[config.mk]
export PLATFORM = asap7
export DESIGN_NAME = i2c_slave_regfile
export DESIGN_NICKNAME = d
export VERILOG_FILES = /design/src/rtl/i2c_pkg.sv /design/src/rtl/i2c_line_sync.sv /design/src/rtl/i2c_slave_regfile.sv
export SDC_FILE = /design/constraint.sdc
export NUM_CORES = 1
export LEC_CHECK = 0
export BUFFER_PORTS_ARGS = -buffer_cell BUFx2_ASAP7_75t_R
export CAP_MARGIN = 10
export CORE_MARGIN = 1
export CORE_UTILIZATION = 44
export CORNER = WC
export CTS_CLUSTER_SIZE = 25
export DETAILED_ROUTE_END_ITERATION = 16
export PLACE_DENSITY = 0.73
export SLEW_MARGIN = 20
export SYNTH_ARGS = -nofsm -noshare
export SYNTH_HDL_FRONTEND = slang
export SYNTH_SLANG_ARGS = --single-unit
[constraint.sdc]
# times in ps, capacitances in fF
create_clock -name clk -period 509 [get_ports clk]
set_input_delay 101.8 -clock clk [delete_from_list [all_inputs] [get_ports clk]]
set_output_delay 101.8 -clock clk [all_outputs]
set_load 5 [all_outputs]
[src/rtl/i2c_pkg.sv]
// i2c_pkg: definitions shared by I2C target blocks.
//   i2c_state_t : byte-level protocol states of a target
//   GCALL_ADDR  : 7-bit general-call address
//   ACK_BIT     : SDA level that acknowledges a byte
//   NACK_BIT    : SDA level that refuses a byte
package i2c_pkg;

  typedef enum logic [3:0] {
    ST_IDLE      = 4'd0,
    ST_ADDR      = 4'd1,
    ST_ADDR_ACK  = 4'd2,
    ST_PTR       = 4'd3,
    ST_PTR_ACK   = 4'd4,
    ST_WDATA     = 4'd5,
    ST_WDATA_ACK = 4'd6,
    ST_RDATA     = 4'd7,
    ST_RDATA_ACK = 4'd8
  } i2c_state_t;

  localparam logic [6:0] GCALL_ADDR = 7'h00;
  localparam logic       ACK_BIT    = 1'b0;
  localparam logic       NACK_BIT   = 1'b1;

endpackage

[src/rtl/i2c_line_sync.sv]
// i2c_line_sync: brings the raw SCL/SDA pins into the clk domain and flags
// bus events. Each event is a registered one-clk pulse.
//   clk, rst_n : system clock, asynchronous active-low reset
//   scl_i      : raw SCL pin
//   sda_i      : raw SDA pin
//   scl_rise   : SCL went low -> high
//   scl_fall   : SCL went high -> low
//   start      : SDA fell while SCL stayed high
//   stop       : SDA rose while SCL stayed high
//   sda_s      : synchronised SDA level, aligned with the event pulses
module i2c_line_sync #(
  parameter int SYNC_STAGES = 2
) (
  input  logic clk,
  input  logic rst_n,
  input  logic scl_i,
  input  logic sda_i,
  output logic scl_rise,
  output logic scl_fall,
  output logic start,
  output logic stop,
  output logic sda_s
);

  logic [SYNC_STAGES-1:0] r_scl_sync;
  logic [SYNC_STAGES-1:0] r_sda_sync;
  logic                   r_scl_d;
  logic                   r_sda_d;
  logic                   r_scl_rise;
  logic                   r_scl_fall;
  logic                   r_start;
  logic                   r_stop;
  logic                   w_scl;
  logic                   w_sda;

  assign w_scl = r_scl_sync[SYNC_STAGES-1];
  assign w_sda = r_sda_sync[SYNC_STAGES-1];

  // Chains reset to the idle-bus level so leaving reset raises no event.
  always_ff @(posedge clk or negedge rst_n) begin
    if (!rst_n) begin
      r_scl_sync <= '1;
      r_sda_sync <= '1;
      r_scl_d    <= 1'b1;
      r_sda_d    <= 1'b1;
      r_scl_rise <= 1'b0;
      r_scl_fall <= 1'b0;
      r_start    <= 1'b0;
      r_stop     <= 1'b0;
    end else begin
      r_scl_sync <= {r_scl_sync[SYNC_STAGES-2:0], scl_i};
      r_sda_sync <= {r_sda_sync[SYNC_STAGES-2:0], sda_i};
      r_scl_d    <= w_scl;
      r_sda_d    <= w_sda;
      r_scl_rise <= w_scl & ~r_scl_d;
      r_scl_fall <= ~w_scl & r_scl_d;
      // SCL must be high in both samples so an SCL edge is never a START/STOP.
      r_start    <= w_scl & r_scl_d & ~w_sda & r_sda_d;
      r_stop     <= w_scl & r_scl_d & w_sda & ~r_sda_d;
    end
  end

  assign scl_rise = r_scl_rise;
  assign scl_fall = r_scl_fall;
  assign start    = r_start;
  assign stop     = r_stop;
  assign sda_s    = r_sda_d;

endmodule

[src/rtl/i2c_slave_regfile.sv]
// i2c_slave_regfile: system-clocked I2C target with a byte register file,
// auto-incrementing pointer and repeated-START support.
//   clk, rst_n          : system clock, asynchronous active-low reset
//   scl_i, sda_i        : raw bus pins (SCL is never driven)
//   sda_oe              : 1 pulls SDA low
//   busy                : addressed, from the address ACK until STOP or a
//                         START with a non-matching address
//   wr_strobe           : one-clk pulse per committed I2C byte
//   wr_addr, wr_data    : index/value of the last committed byte (held)
//   host_we/addr/wdata  : host write port
//   host_rdata          : regs[host_addr], combinational
//   dbg_state           : current protocol state (i2c_state_t encoding)
// Build option I2C_GCALL_EN: ACK general-call writes (7'h00 + W).
//
// Bus handshake: SDA is sampled on the SCL rise event and sda_oe only
// changes on the SCL fall event; every byte transition is taken at the
// fall event that ends its 8th bit or its ACK bit.
module i2c_slave_regfile
  import i2c_pkg::*;
#(
  parameter logic [6:0] ADDRESS     = 7'h50,
  parameter int         NUM_REGS    = 16,
  parameter int         SYNC_STAGES = 2,
  localparam int        PTR_W       = $clog2(NUM_REGS)
) (
  input  logic             clk,
  input  logic             rst_n,
  input  logic             scl_i,
  input  logic             sda_i,
  output logic             sda_oe,
  output logic             busy,
  output logic             wr_strobe,
  output logic [PTR_W-1:0] wr_addr,
  output logic [7:0]       wr_data,
  input  logic             host_we,
  input  logic [PTR_W-1:0] host_addr,
  input  logic [7:0]       host_wdata,
  output logic [7:0]       host_rdata,
  output logic [3:0]       dbg_state
);

  logic w_scl_rise, w_scl_fall, w_start, w_stop, w_sda_s;

  i2c_line_sync #(.SYNC_STAGES(SYNC_STAGES)) u_line_sync (
    .clk      (clk),
    .rst_n    (rst_n),
    .scl_i    (scl_i),
    .sda_i    (sda_i),
    .scl_rise (w_scl_rise),
    .scl_fall (w_scl_fall),
    .start    (w_start),
    .stop     (w_stop),
    .sda_s    (w_sda_s)
  );

  i2c_state_t       r_state, w_state_nxt;
  logic [2:0]       r_cnt, w_cnt_nxt;
  logic             r_done, w_done_nxt;       // 8th bit of the byte seen
  logic [7:0]       r_shift, w_shift_nxt;
  logic [PTR_W-1:0] r_ptr, w_ptr_nxt;
  logic             r_rw, w_rw_nxt;
  logic             r_host_ack, w_host_ack_nxt;
  logic             r_sda_oe, w_sda_oe_nxt;
  logic             r_busy, w_busy_nxt;
  logic             r_wr_strobe;
  logic [PTR_W-1:0] r_wr_addr;
  logic [7:0]       r_wr_data;
  logic             w_commit;
  logic [7:0]       r_regs [NUM_REGS];
  logic [PTR_W-1:0] w_ptr_inc;
  logic             w_gcall_hit, w_addr_hit, w_ptr_ok;
  logic [7:0]       w_rd_cur, w_rd_nxt;

  assign w_ptr_inc = (r_ptr == PTR_W'(NUM_REGS - 1)) ? '0 : r_ptr + 1'b1;
  assign w_ptr_ok  = ({1'b0, r_shift} < 9'(NUM_REGS));
  assign w_rd_cur  = r_regs[r_ptr];
  assign w_rd_nxt  = r_regs[w_ptr_inc];

`ifdef I2C_GCALL_EN
  assign w_gcall_hit = (r_shift[7:1] == GCALL_ADDR) && !r_shift[0];
`else
  assign w_gcall_hit = 1'b0;
`endif
  assign w_addr_hit = (r_shift[7:1] == ADDRESS) || w_gcall_hit;

  always_comb begin
    w_state_nxt    = r_state;
    w_cnt_nxt      = r_cnt;
    w_done_nxt     = r_done;
    w_shift_nxt    = r_shift;
    w_ptr_nxt      = r_ptr;
    w_rw_nxt       = r_rw;
    w_host_ack_nxt = r_host_ack;
    w_sda_oe_nxt   = r_sda_oe;
    w_busy_nxt     = r_busy;
    w_commit       = 1'b0;
    if (w_stop) begin
      w_state_nxt  = ST_IDLE;
      w_sda_oe_nxt = 1'b0;
      w_busy_nxt   = 1'b0;
      w_done_nxt   = 1'b0;
    end else if (w_start) begin
      w_state_nxt  = ST_ADDR;
      w_cnt_nxt    = 3'd7;
      w_done_nxt   = 1'b0;
      w_sda_oe_nxt = 1'b0;
    end else begin
      case (r_state)
        ST_ADDR, ST_PTR, ST_WDATA: begin
          if (w_scl_rise) begin
            w_shift_nxt = {r_shift[6:0], w_sda_s};
            w_cnt_nxt   = r_cnt - 3'd1;
            w_done_nxt  = (r_cnt == 3'd0);
          end else if (w_scl_fall && r_done) begin
            w_done_nxt = 1'b0;
            if (r_state == ST_ADDR) begin
              w_rw_nxt = r_shift[0];
              if (w_addr_hit) begin
                w_state_nxt  = ST_ADDR_ACK;
                w_sda_oe_nxt = ACK_BIT ^ 1'b1;
                w_busy_nxt   = 1'b1;
              end else begin
                w_state_nxt = ST_IDLE;
                w_busy_nxt  = 1'b0;
              end
            end else if (r_state == ST_PTR) begin
              if (w_ptr_ok) begin
                w_state_nxt  = ST_PTR_ACK;
                w_sda_oe_nxt = 1'b1;
                w_ptr_nxt    = r_shift[PTR_W-1:0];
              end else begin
                w_state_nxt = ST_IDLE;
              end
            end else begin
              w_state_nxt  = ST_WDATA_ACK;
              w_sda_oe_nxt = 1'b1;
            end
          end
        end
        ST_ADDR_ACK: begin
          if (w_scl_fall) begin
            w_cnt_nxt = 3'd7;
            if (!r_rw) begin
              w_state_nxt  = ST_PTR;
              w_sda_oe_nxt = 1'b0;
            end else begin
              w_state_nxt  = ST_RDATA;
              w_shift_nxt  = w_rd_cur;
              w_sda_oe_nxt = ~w_rd_cur[7];
            end
          end
        end
        ST_PTR_ACK: begin
          if (w_scl_fall) begin
            w_state_nxt  = ST_WDATA;
            w_sda_oe_nxt = 1'b0;
            w_cnt_nxt    = 3'd7;
          end
        end
        ST_WDATA_ACK: begin
          if (w_scl_fall) begin
            w_commit     = 1'b1;
            w_ptr_nxt    = w_ptr_inc;
            w_state_nxt  = ST_WDATA;
            w_sda_oe_nxt = 1'b0;
            w_cnt_nxt    = 3'd7;
          end
        end
        ST_RDATA: begin
          if (w_scl_rise) begin
            w_cnt_nxt  = r_cnt - 3'd1;
            w_done_nxt = (r_cnt == 3'd0);
          end else if (w_scl_fall) begin
            if (r_done) begin
              w_done_nxt   = 1'b0;
              w_state_nxt  = ST_RDATA_ACK;
              w_sda_oe_nxt = 1'b0;
            end else begin
              w_shift_nxt  = {r_shift[6:0], 1'b0};
              w_sda_oe_nxt = ~r_shift[6];
            end
          end
        end
        ST_RDATA_ACK: begin
          if (w_scl_rise) begin
            w_host_ack_nxt = w_sda_s;
          end else if (w_scl_fall) begin
            if (r_host_ack == ACK_BIT) begin
              w_ptr_nxt    = w_ptr_inc;
              w_shift_nxt  = w_rd_nxt;
              w_sda_oe_nxt = ~w_rd_nxt[7];
              w_state_nxt  = ST_RDATA;
              w_cnt_nxt    = 3'd7;
            end else begin
              w_state_nxt = ST_IDLE;
            end
          end
        end
        default: ;
      endcase
    end
  end

  always_ff @(posedge clk or negedge rst_n) begin
    if (!rst_n) begin
      r_state     <= ST_IDLE;
      r_cnt       <= 3'd7;
      r_done      <= 1'b0;
      r_shift     <= '0;
      r_ptr       <= '0;
      r_rw        <= 1'b0;
      r_host_ack  <= NACK_BIT;
      r_sda_oe    <= 1'b0;
      r_busy      <= 1'b0;
      r_wr_strobe <= 1'b0;
      r_wr_addr   <= '0;
      r_wr_data   <= '0;
    end else begin
      r_state     <= w_state_nxt;
      r_cnt       <= w_cnt_nxt;
      r_done      <= w_done_nxt;
      r_shift     <= w_shift_nxt;
      r_ptr       <= w_ptr_nxt;
      r_rw        <= w_rw_nxt;
      r_host_ack  <= w_host_ack_nxt;
      r_sda_oe    <= w_sda_oe_nxt;
      r_busy      <= w_busy_nxt;
      r_wr_strobe <= w_commit;
      if (w_commit) begin
        r_wr_addr <= r_ptr;
        r_wr_data <= r_shift;
      end
    end
  end

  // The I2C commit is the later assignment, so it wins a same-index collision.
  always_ff @(posedge clk or negedge rst_n) begin
    if (!rst_n) begin
      for (int i = 0; i < NUM_REGS; i++) r_regs[i] <= '0;
    end else begin
      if (host_we && (int'(host_addr) < NUM_REGS)) r_regs[host_addr] <= host_wdata;
      if (w_commit) r_regs[r_ptr] <= r_shift;
    end
  end

  assign host_rdata = (int'(host_addr) < NUM_REGS) ? r_regs[host_addr] : 8'h00;
  assign sda_oe     = r_sda_oe;
  assign busy       = r_busy;
  assign wr_strobe  = r_wr_strobe;
  assign wr_addr    = r_wr_addr;
  assign wr_data    = r_wr_data;
  assign dbg_state  = r_state;

endmodule

==> results by group, run 1 <==
Route
  – Average wire per standard cell: 2.84 um
  – Wire length on M2: 1.95 mm
  – Routed wire length: 5.98 mm
  – Max layer used: M7
  – Initial DRC Count: 746
  – Residual DRC count: 0
  – Vias: 17900
  – Vias per cell: 8.49
  – Post-DRT Antenna Nets: 0
  – Drt first pass iters: 4
  – M4 routed WL: 1.08 mm
  – WL M3: 2.80 mm

Clock tree
  – CTS Buf Count: 17
  – CTS Sinks: 175
  – Maximum clock path buffer count: 2
  – CTS tree: done
  – Clock transition at path regs: 21 ps
  – H-tree levels: 4
  – Worst-Skew Late Latency: 119 ps
  – CTS root buf: BUFx8

Logic synthesis
  – Seq cells post-synth: 175
  – Leading area contributor after synthesis: DFFASRHQNx1
  – Synth Warn #: 1
  – Mapped Area: 205 um2
  – Post-synth top area share: 0.323
  – Sequential share of the synthesized area: 0.323
  – Synthesized netlist cell count: 1660
  – Post-Syn Area per Cell: 0.124 um2
  – Synth cell types: 39
  – Main area contributors after synthesis: DFFASRHQNx1 (32%), NAND2x1 (14%), OA211x2 (11%)

Timing
  – Slew Limit Fails: 0
  – RSZ-0062 raised after global routing: true
  – Crit share post-route: 1.09
  – Final setup margin: -48.1 ps
  – Final Hold Fails: 0
  – Least-Margin Pin Slew: 248 ps
  – Slew headroom: 0.224
  – Final setup fails: 12
  – Fmax: 1790 MHz
  – Min cycle time layout: 557 ps
  – Worst Skew: 10.6 ps

Critical path
  – Crit path capture type: primary output
  – Worst-path maximum fanout: 2
  – Max stage delay on crit path: 99 ps
  – R2R depth: 7
  – Arrival time at the worst endpoint: 455 ps
  – Crit-path cells: INVx1 > OA211x2 > OR3x1 > AND3x1 > AO21x2 > BUFx6f
  – Buf/Inv on CP: 2
  – WS Path Type: reg2out
  – Critical path depth in cells: 6
  – Worst Path Required: 407 ps
  – Slowest cell on the critical path: DFFASRHQNx1
  – Crit-path leading delay family: flip-flops
  – Crit path launch type: register

Finish
  – Util after Layout: 0.513
  – Share of layout cells above drive strength 1: 0.381
  – Area Overhead vs Synth: 14.7%
  – Finished Cell Area: 236 um2
  – Antenna cells: 0
  – Layout filler cell count: 2225
  – Layout Cells excl Fill: 2106
  – Final net count: 1953

Global route
  – Total track usage: 0.125
  – Remaining Overflow, GRT: 0
  – First-pass GRT wire length: 8.67 mm
  – Vias in the first global route: 14800
  – Largest net degree at the start of global routing: 84

Floorplanning
  – Die Area: 557 um2
  – Initial Util: 0.447
  – Core ar.: 460 um2
  – Rows: 79
  – IO Count: 44
  – Die W: 23.6 um
  – Overall die height: 23.6 um

Placement
  – Routability cong.: 0.699
  – Post-DP HPWL: 4.23 mm
  – DP Cell Count: 2020
  – Dpl cell area: 223 um2
  – PortBufs: 43
  – Pre-CTS WS: -24.5 ps

Job
  – Total of max-cap violations: 0

Worst hold path
  – Worst Hold Path Cells: 2
  – Hold crit path type: in2reg

Outcome
  – Outcome: complete, but fails checks
  – Violated checks: negative setup slack

Pwr
  – Total power: 2.19 mW
  – PwrDens: 9270 mW/mm2
  – Pleak: 2360 nW
  – VDD IR max: 7340 uV
[what timing repair did]
item | 4_1_cts | 5_1_grt
hold buffers | 2 | 1
setup endpoints to repair | 23 | 52
hold endpoints to repair | 2 | 1
setup buffers | 16 | 34
pin swaps | 5 | 14
resized for setup | 31 | 25
gates cloned | 0 | 2
[logic make-up after synthesis]
logic type                synth area share
AOI/OAI and AO/OA                    0.321
DFF                                  0.323
xor gates and xnor gates           0.00312
other                             0.000213
buffers and inverters               0.0930
and+or+nand+nor                      0.260
[state kept, by name (all words and copies together), names as in the netlist]
| name | flops |
|---|---|
| r_regs | 128 |
| r_shift | 8 |
| wr_data | 8 |
| dbg_state | 4 |
| r_ptr | 4 |
| wr_addr | 4 |
| r_cnt | 3 |
| u_line_sync.r_scl_sync | 2 |
| u_line_sync.r_sda_sync | 2 |
| busy | 1 |
| r_done | 1 |
| r_host_ack | 1 |
| r_rw | 1 |
| sda_oe | 1 |
| u_line_sync.r_scl_d | 1 |
| u_line_sync.scl_fall | 1 |
| u_line_sync.scl_rise | 1 |
| u_line_sync.sda_s | 1 |
| u_line_sync.start | 1 |
| u_line_sync.stop | 1 |
| wr_strobe | 1 |
[power by group]
part / switching (mW) / total [mW] / leakage [nW] / internal (mW)
clock network: 0.145 / 0.344 / 145 / 0.199
logic: 0.701 / 1.31 / 1790 / 0.610
registers: 0.0987 / 0.530 / 429 / 0.431
[synth_stat cells, drive strengths merged]
master and n:
OA211 191, AOI221 1, BUF 169, OR2 13, AND4 12, OR5 4, DFFASRHQN 175, AND3 59
OR3 44, NOR2 26, AO31 3, AO22 1, OR4 34, AO21 75, AOI21 100, NAND2 321
AO211 6, INV 131, XNOR2 4, AO221 15, TIEHI 1, AND5 6, OAI22 2, AND2 77
OAI21 31, AO32 16, AO222 1, OA33 1, AOI211 4, OA21 137
[metrics by stage]
step	setup TNS, ps	hold slack [ps]
floorplan	0	59.0
global placement	-153	68.8
detailed placement	-179	68.5
CTS	-351	8.44
global route	-471	7.63
finish	-361	11.9
[cell type report]
cell class | count | area [um2] | share of cell area
Clock inverter | 12 | 1.91 | 0.00810
Sequential cell | 175 | 66.3 | 0.281
Multi-Input combinational cell | 1184 | 120 | 0.511
Tie cell | 175 | 7.65 | 0.0325
Timing Repair Buffer | 252 | 23.2 | 0.0983
Clock buffer | 19 | 5.66 | 0.0240
Inverter | 131 | 5.98 | 0.0254
Tap cell | 158 | 4.61 | 0.0195
[per-layer routing]
metal	GRT usage	up-vias
M2	0.309	9676
M4	0.0459	149
M3	0.238	1882
M1	-	6152
M6	0	2
M5	0.0211	15
M7	0.00100	-
[cells in the final DEF, fill, tap and decap left out, types with 3 or more instances in the layout]
master / Yosys / final
AO21x2: 0 / 8
XNOR2x2: 4 / 4
BUFx3: 9 / 21
OA211x2: 191 / 191
AO32x1: 16 / 16
DFFASRHQNx1: 175 / 175
INVx5: 1 / 3
OR5x1: 4 / 4
OAI21x1: 31 / 31
OR3x1: 44 / 44
OR2x2: 13 / 13
BUFx4f: 0 / 3
CKINVDCx6p67: 0 / 3
AO21x1: 75 / 67
AOI21x1: 100 / 100
BUFx8: 0 / 4
AO221x1: 15 / 15
AO211x2: 6 / 6
AND4x2: 0 / 3
AO31x2: 3 / 3
BUFx16f: 0 / 16
BUFx5: 0 / 7
OA21x2: 137 / 137
INVx2: 3 / 4
INVx4: 2 / 4
BUFx2: 153 / 168
NOR2x1: 26 / 25
AND4x1: 12 / 9
INVx3: 0 / 3
NAND2x2: 1 / 3
INVx6: 0 / 3
AND3x1: 59 / 57
AND2x2: 76 / 75
INVx1: 125 / 123
OR4x1: 34 / 33
AND5x1: 5 / 5
TIEHIx1: 1 / 175
NAND2x1: 320 / 318
BUFx6f: 5 / 50
AOI211x1: 4 / 4
[path summary, 6_finish.rpt]
check / startpoint / endpoint / slack (ps)
setup reg to reg: dbg_state[3] / r_regs[15] / -1
setup / recovery: r_regs[127] / host_rdata[7] / -48
max in group asynchronous: rst_n / r_regs[26] / 290
hold reg to reg: u_line_sync.r_sda_sync[0] / u_line_sync.r_sda_sync[1] / 68
min in group asynchronous: rst_n / wr_data[0] / 24
hold / removal: scl_i / u_line_sync.r_scl_sync[0] / 12
(Power assumes the default switching activity.)
==> run 2, diff against run 1 <==
--- a/config.mk
+++ b/config.mk
@@ -5,14 +5,15 @@
 export SDC_FILE = /design/constraint.sdc
 export NUM_CORES = 1
 export LEC_CHECK = 0
-export BUFFER_PORTS_ARGS = -buffer_cell BUFx2_ASAP7_75t_R
+export BUFFER_PORTS_ARGS = -buffer_cell BUFx4_ASAP7_75t_R
 export CAP_MARGIN = 10
-export CORE_MARGIN = 1
+export CORE_MARGIN = 3
 export CORE_UTILIZATION = 44
 export CORNER = WC
 export CTS_CLUSTER_SIZE = 25
 export DETAILED_ROUTE_END_ITERATION = 16
 export PLACE_DENSITY = 0.73
+export SKIP_LAST_GASP = 1
 export SLEW_MARGIN = 20
 export SYNTH_ARGS = -nofsm -noshare
 export SYNTH_HDL_FRONTEND = slang
==> run 2 against run 1 <==
Against the previous run: the flow still finishes with violations (negative setup slack); combinational power about the same; register-to-register slack improved by 4 ps; sequential power about the same; total power increased by 1.3%; clock-buffer cell count decreased by 2; worst setup slack got worse by 9.9 ps; maximum frequency decreased by 1.8%; flip-flop and latch count unchanged; sequential share of layout area decreased by 0.17 points; routed wire length increased by 3.5%; final area increased by 0.62%.
==> results by group, run 2 (synthesis gave the netlist of run 1 again) <==
Outcome
  – Outcome: complete, but fails checks
  – Violated checks: negative setup slack

Clock tree
  – CTS Sinks: 175 (unchanged)
  – Clock transition at path regs: 22 ps (about the same)
  – Worst-Skew Late Latency: 131 ps (+12 ps)
  – CTS Buf Count: 17 (unchanged)
  – CTS root buf: BUFx8
  – H-tree levels: 4 (unchanged)
  – CTS tree: done
  – Maximum clock path buffer count: 2 (unchanged)

Timing
  – Least-Margin Pin Slew: 241 ps (-6.84 ps)
  – Final Hold Fails: 0 (unchanged)
  – Worst Skew: 22.7 ps (+12.1 ps)
  – WHS: 8.40 ps (-3.48 ps)
  – Crit share post-route: 1.11 (+0.0195)
  – Setup TNS: -423 ps (-62.5 ps)
  – Min cycle time layout: 567 ps (+9.94 ps)
  – Slew headroom: 0.245 (+0.0214)
  – Slew Limit Fails: 0 (unchanged)
  – Final setup fails: 8 (-4)
  – Fmax: 1760 MHz (-1.8%)
  – RSZ-0062 raised after global routing: true
  – Final setup margin: -58.1 ps (-9.94 ps)

Finish
  – Multi-input logic area: 120 um2 (unchanged)
  – Final net count: 1960 (+0.36%)
  – Finished Cell Area: 237 um2 (+0.62%)
  – Most common cell after layout, fill and taps aside: NAND2x1
  – Layout Cells excl Fill: 2114 (+0.38%)
  – Flip-flop count of the largest register after layout: 128 (unchanged)
  – Share of layout cells above drive strength 1: 0.383 (+0.00202)
  – Most frequent cells in the layout: NAND2x1 (317), OA211x2 (191), DFFASRHQNx1 (175), TIEHIx1 (175), BUFx2 (143)
  – Antenna cells: 0 (unchanged)
  – Area Overhead vs Synth: 15.5%
  – Biggest register: r_regs
  – Layout filler cell count: 2297 (+3.2%)
  – Register area: 66.3 um2 (unchanged)

Global route
  – Largest net degree at the start of global routing: 67 (-20%)
  – First-pass GRT wire length: 8.91 mm (+2.8%)
  – Remaining Overflow, GRT: 0 (unchanged)
  – Vias in the first global route: 14800 (-0.13%)
  – Total track usage: 0.0934 (-0.0316)

Floorplanning
  – IO Count: 44 (unchanged)
  – Overall die height: 27.6 um (+17%)
  – Die W: 27.6 um (+17%)
  – Core ar.: 460 um2 (unchanged)
  – Initial Util: 0.447 (unchanged)
  – Die Area: 762 um2 (+37%)
  – Rows: 79 (unchanged)

Critical path
  – Slowest cell on the critical path: DFFASRHQNx1
  – Worst-path maximum fanout: 3 (+1)
  – WS Path Type: reg2out
  – Crit path launch type: register
  – Crit-path cells: NAND2x1 > OA211x2 > OA21x2 > AO21x1 > AO21x2 > BUFx6f
  – Worst Path Required: 407 ps (about the same)
  – Crit-path leading delay family: compound AO/OA/AOI/OAI gates
  – Max stage delay on crit path: 109 ps (+10 ps)
  – Crit path capture type: primary output
  – Buf/Inv on CP: 1 (-1)
  – Arrival time at the worst endpoint: 465 ps (+10 ps)

Placement
  – Post-DP HPWL: 4.36 mm (+3.1%)
  – Dpl cell area: 224 um2 (+0.65%)
  – Pre-CTS WS: -30.4 ps (-5.91 ps)
  – Routability cong.: 0.665 (-4.9%)
  – DP Cell Count: 2024 (+0.20%)
  – PortBufs: 43 (unchanged)

Job
  – Total of max-cap violations: 0 (unchanged)

Pwr
  – Pint: 1.25 mW (+0.68%)
  – Sw frac: 0.435 (+0.00358)
  – Gate power share: 0.602 (+0.002)
  – PwrDens: 9340 mW/mm2 (+0.70%)
  – Sw Pwr: 0.964 mW (+2.2%)
  – VDD IR max: 6300 uV (-14%)
  – Pleak: 2390 nW (+1.1%)
  – Sequential Power Share: 0.239 (-0.004)
  – Clock power share: 0.159 (+0.002)

Route
  – Post-DRT Antenna Nets: 0 (unchanged)
  – Initial DRC Count: 614 (-18%)
  – Residual DRC count: 0 (unchanged)
  – Vias: 18000 (+0.76%)
  – Vias per cell: 8.52 (+0.38%)
  – Routed wire length: 6.19 mm (+3.5%)
  – Average wire per standard cell: 2.93 um (+3.2%)
  – Drt first pass iters: 4 (unchanged)

Worst hold path
  – Hold crit path type: in2async
## run 2: final timing paths
path	from	to	slack, ps	cells past startpoint
max in group asynchronous	rst_n	r_regs[123]	331	2
min in group clk	sda_i	u_line_sync.r_sda_sync[0]	21	2
setup reg to reg	dbg_state[3]	r_regs[17]	2	6
hold reg to reg	u_line_sync.r_sda_sync[0]	u_line_sync.r_sda_sync[1]	63	1
hold / removal	rst_n	u_line_sync.scl_rise	8	1
setup / recovery	r_regs[3]	host_rdata[3]	-58	6
## run 2: what timing repair did
action	CTS	global route
cloned	0	1
hold buffers	2	0
resized for setup	22	22
hold endpoints to repair	2	0
endpoints found under the setup margin	34	52
pin swaps	5	13
setup buffers	21	34
## run 2: power groups by stage
stage | Sequential (mW) | Combinational (mW) | Clock (mW)
floorplan | 0.513 | 1.01 | 0
global placement | 0.537 | 1.24 | 0
detailed placement | 0.535 | 1.25 | 0
CTS | 0.528 | 1.27 | 0.352
global route | 0.532 | 1.37 | 0.363
finish | 0.529 | 1.33 | 0.352
## run 2: metal layers
layer | share of wire | global-route usage | up-vias | wire (um)
M1 | - | - | 6167 | -
M2 | 0.33 | 0.219 | 9862 | 2030
M3 | 0.48 | 0.181 | 1840 | 2950
M4 | 0.16 | 0.0325 | 139 | 1020
M5 | 0.028 | 0.0229 | 4 | 176
M6 | 0.00081 | 0 | 0 | 5
M7 | 0 | 0 | - | 0
## run 2: area by class of cell
type,count,area share
Multi-Input combinational cell,1184,0.508
Sequential cell,175,0.280
Timing Repair Buffer,259,0.103
Tie cell,175,0.0323
Inverter,131,0.0252
Clock buffer,17,0.0224
Tap cell,158,0.0194
Clock inverter,15,0.0100
## run 2: stage by stage
step | total power, mW | util
floorplan | 1.53 | -
global placement | 1.77 | 0.487
detailed placement | 1.78 | 0.487
CTS | 2.15 | 0.509
global route | 2.27 | 0.516
finish | 2.21 | 0.516
==> run 3, diff against run 2 <==
--- a/config.mk
+++ b/config.mk
@@ -12,7 +12,7 @@
 export CORNER = WC
 export CTS_CLUSTER_SIZE = 25
 export DETAILED_ROUTE_END_ITERATION = 16
-export PLACE_DENSITY = 0.73
+export PLACE_DENSITY = 0.71
 export SKIP_LAST_GASP = 1
 export SLEW_MARGIN = 20
 export SYNTH_ARGS = -nofsm -noshare
==> constraint.sdc (replaced) <==
# times in ps, capacitances in fF
create_clock -name clk -period 570 [get_ports clk]
set_input_delay 114 -clock clk [delete_from_list [all_inputs] [get_ports clk]]
set_output_delay 114 -clock clk [all_outputs]
set_load 5 [all_outputs]
==> run 3 against run 2 <==
Against the previous run: the flow still finishes with violations (negative setup slack); cell count decreased by 3.5%; core utilization decreased by 1.8 points; final area shrank 3.4%; clock power fell by 13%; combinational power decreased by 16%; clock-buffer cell count increased by 3; via count down 2.4%; flip-flop and latch count is the same; global-route usage shrank 0.11 points; first-iteration DRC count is 21% lower; worst setup slack improved by 50 ps; clock skew fell by 13 ps; largest cell class unchanged; highest routed layer unchanged.
==> results by group, run 3 (synthesis gave the netlist of run 1 again) <==
Outcome
  – Outcome: complete, but fails checks
  – Violated checks: negative setup slack

Clock tree
  – Clock transition at path regs: 21 ps (about the same)
  – CTS tree: done
  – CTS Sinks: 175 (unchanged)
  – Worst-Skew Late Latency: 119 ps (-12 ps)
  – CTS Buf Count: 17 (unchanged)
  – CTS root buf: BUFx8
  – Maximum clock path buffer count: 2 (unchanged)
  – H-tree levels: 4 (unchanged)

Placement
  – Routability cong.: 0.649 (-2.3%)
  – Post-DP HPWL: 4.20 mm (-3.7%)
  – PortBufs: 43 (unchanged)
  – Pre-CTS WS: 3.19 ps (+33.6 ps)

Timing
  – Slew Limit Fails: 0 (unchanged)
  – Fmax: 1730 MHz
  – WHS: 8.97 ps (+0.571 ps)
  – Final Hold Fails: 0 (unchanged)
  – Slew headroom: 0.296 (+0.0504)
  – Final setup margin: -8.40 ps (+49.7 ps)
  – RSZ-0062 raised after global routing: true
  – Crit share post-route: 1.01
  – Final setup fails: 5 (-3)
  – Worst Skew: 9.78 ps (-12.9 ps)
  – Min cycle time layout: 578 ps
  – Least-Margin Pin Slew: 225 ps (-16.1 ps)

Finish
  – Most frequent cells in the layout: NAND2x1 (320), OA211x2 (191), DFFASRHQNx1 (175), TIEHIx1 (175), OA21x2 (137)
  – Biggest register: r_regs
  – Final net count: 1886 (-3.8%)
  – Share of layout cells above drive strength 1: 0.350 (-0.0331)
  – Antenna cells: 0 (unchanged)
  – Area Overhead vs Synth: 11.5%
  – Flip-flop count of the largest register after layout: 128 (unchanged)
  – Most common cell after layout, fill and taps aside: NAND2x1
  – Layout filler cell count: 2364 (+2.9%)

Floorplanning
  – Rows: 79 (unchanged)
  – Die W: 27.6 um (unchanged)
  – IO Count: 44 (unchanged)
  – Die Area: 762 um2 (unchanged)
  – Overall die height: 27.6 um (unchanged)
  – Initial Util: 0.447 (unchanged)
  – Core ar.: 460 um2 (unchanged)

Global route
  – M3 Use GR: 0.178 (-0.00290)
  – Busiest grt layer: M2
  – Total track usage: 0.0924 (-0.00106)
  – Remaining Overflow, GRT: 0 (unchanged)
  – Routing usage on M2: 0.221 (+0.00221)
  – Largest net degree at the start of global routing: 82 (+22%)
  – First-pass GRT wire length: 8.78 mm (-1.5%)
  – Grt M4 use: 0.0303 (-0.00221)
  – Vias in the first global route: 14300 (-3.6%)

Route
  – Vias per cell: 8.62 (+1.2%)
  – Initial DRC Count: 488 (-21%)
  – Residual DRC count: 0 (unchanged)
  – Average wire per standard cell: 2.98 um (+1.9%)
  – Drt first pass iters: 5 (+1)
  – Post-DRT Antenna Nets: 0 (unchanged)
  – Routed wire length: 6.08 mm (-1.7%)
  – Vias: 17600 (-2.4%)

Critical path
  – Max stage delay on crit path: 106 ps (-3 ps)
  – Slowest cell on the critical path: DFFASRHQNx1
  – Worst-path maximum fanout: 3 (unchanged)
  – Crit-path leading delay family: flip-flops
  – WS Path Type: reg2out
  – Arrival time at the worst endpoint: 464 ps (about the same)
  – Worst Path Required: 456 ps (+49 ps)
  – Crit path capture type: primary output
  – Crit path launch type: register
  – Buf/Inv on CP: 2 (+1)
  – Crit-path cells: INVx1 > OA211x2 > OR3x1 > AND3x1 > AO21x1 > BUFx6f

Pwr
  – Pleak: 2230 nW (-6.6%)
  – Sw Pwr: 0.829 mW (-14%)
  – Sw frac: 0.435 (about the same)
  – PwrDens: 8310 mW/mm2 (-11%)
  – Pint: 1.07 mW (-14%)
  – VDD IR max: 5850 uV (-7.0%)
  – Gate power share: 0.587 (-0.015)
  – Sequential Power Share: 0.253 (+0.014)
  – Clock power share: 0.161 (+0.002)

Worst hold path
  – Hold crit path type: in2reg

Job
  – Total of max-cap violations: 0 (unchanged)
run 3: layout make-up:
class                   count  area [um2]  area share
clock buffers              20        5.83      0.0255
clock inverters            11        1.22     0.00534
inverters                 131        5.95      0.0260
multi-input cells        1184         120       0.523
flip-flops and latches    175        66.3       0.290
well taps                 158        4.61      0.0201
tie cells                 175        7.65      0.0334
repair buffers            185        17.6      0.0768
run 3: power groups by stage:
stage	sequential (mW)	combinational, mW	clock [mW]
after floorplan	0.459	0.904	0
after global placement	0.491	1.05	0
after detailed placement	0.490	1.06	0
after CTS	0.478	1.08	0.308
after global routing	0.484	1.15	0.318
final	0.481	1.12	0.306
run 3: path summary, 6_finish.rpt:
path	startpoint	depth (start not counted)	end	slack (ps)
hold / removal	scl_i	1	u_line_sync.r_scl_sync[0]	9
min in group asynchronous	rst_n	2	sda_oe	25
setup / recovery	r_regs[127]	6	host_rdata[7]	-8
max in group asynchronous	rst_n	4	r_regs[88]	351
hold reg to reg	u_line_sync.r_sda_sync[0]	1	u_line_sync.r_sda_sync[1]	69
setup reg to reg	dbg_state[0]	8	r_shift[5]	11
run 3: routing by layer:
layer / wire (um) / up-vias
M7: 0 / -
M6: 2 / 0
M5: 155 / 4
M4: 981 / 122
M3: 2880 / 1716
M2: 2060 / 9726
M1: - / 6018
run 3: what timing repair did:
action                                 CTS  global route
endpoints found under the hold margin   18             0
setup endpoints to repair                8             8
hold buffers                             1             0
pin swaps                                4             2
setup buffers                           28            19
gates resized for setup                 12             3
run 3: metrics by stage:
stage	instance area (um2)	total power, mW	setup TNS [ps]	std cells	util
5_1_grt	229	1.95	-73.5	2039	0.499
2_1_floorplan	213	1.36	0	1834	-
6_report	229	1.90	-14.8	2039	0.499
4_1_cts	227	1.87	-33.7	2019	0.495
3_5_place_dp	218	1.55	0	1959	0.474
3_3_place_gp	218	1.54	0	1959	0.474
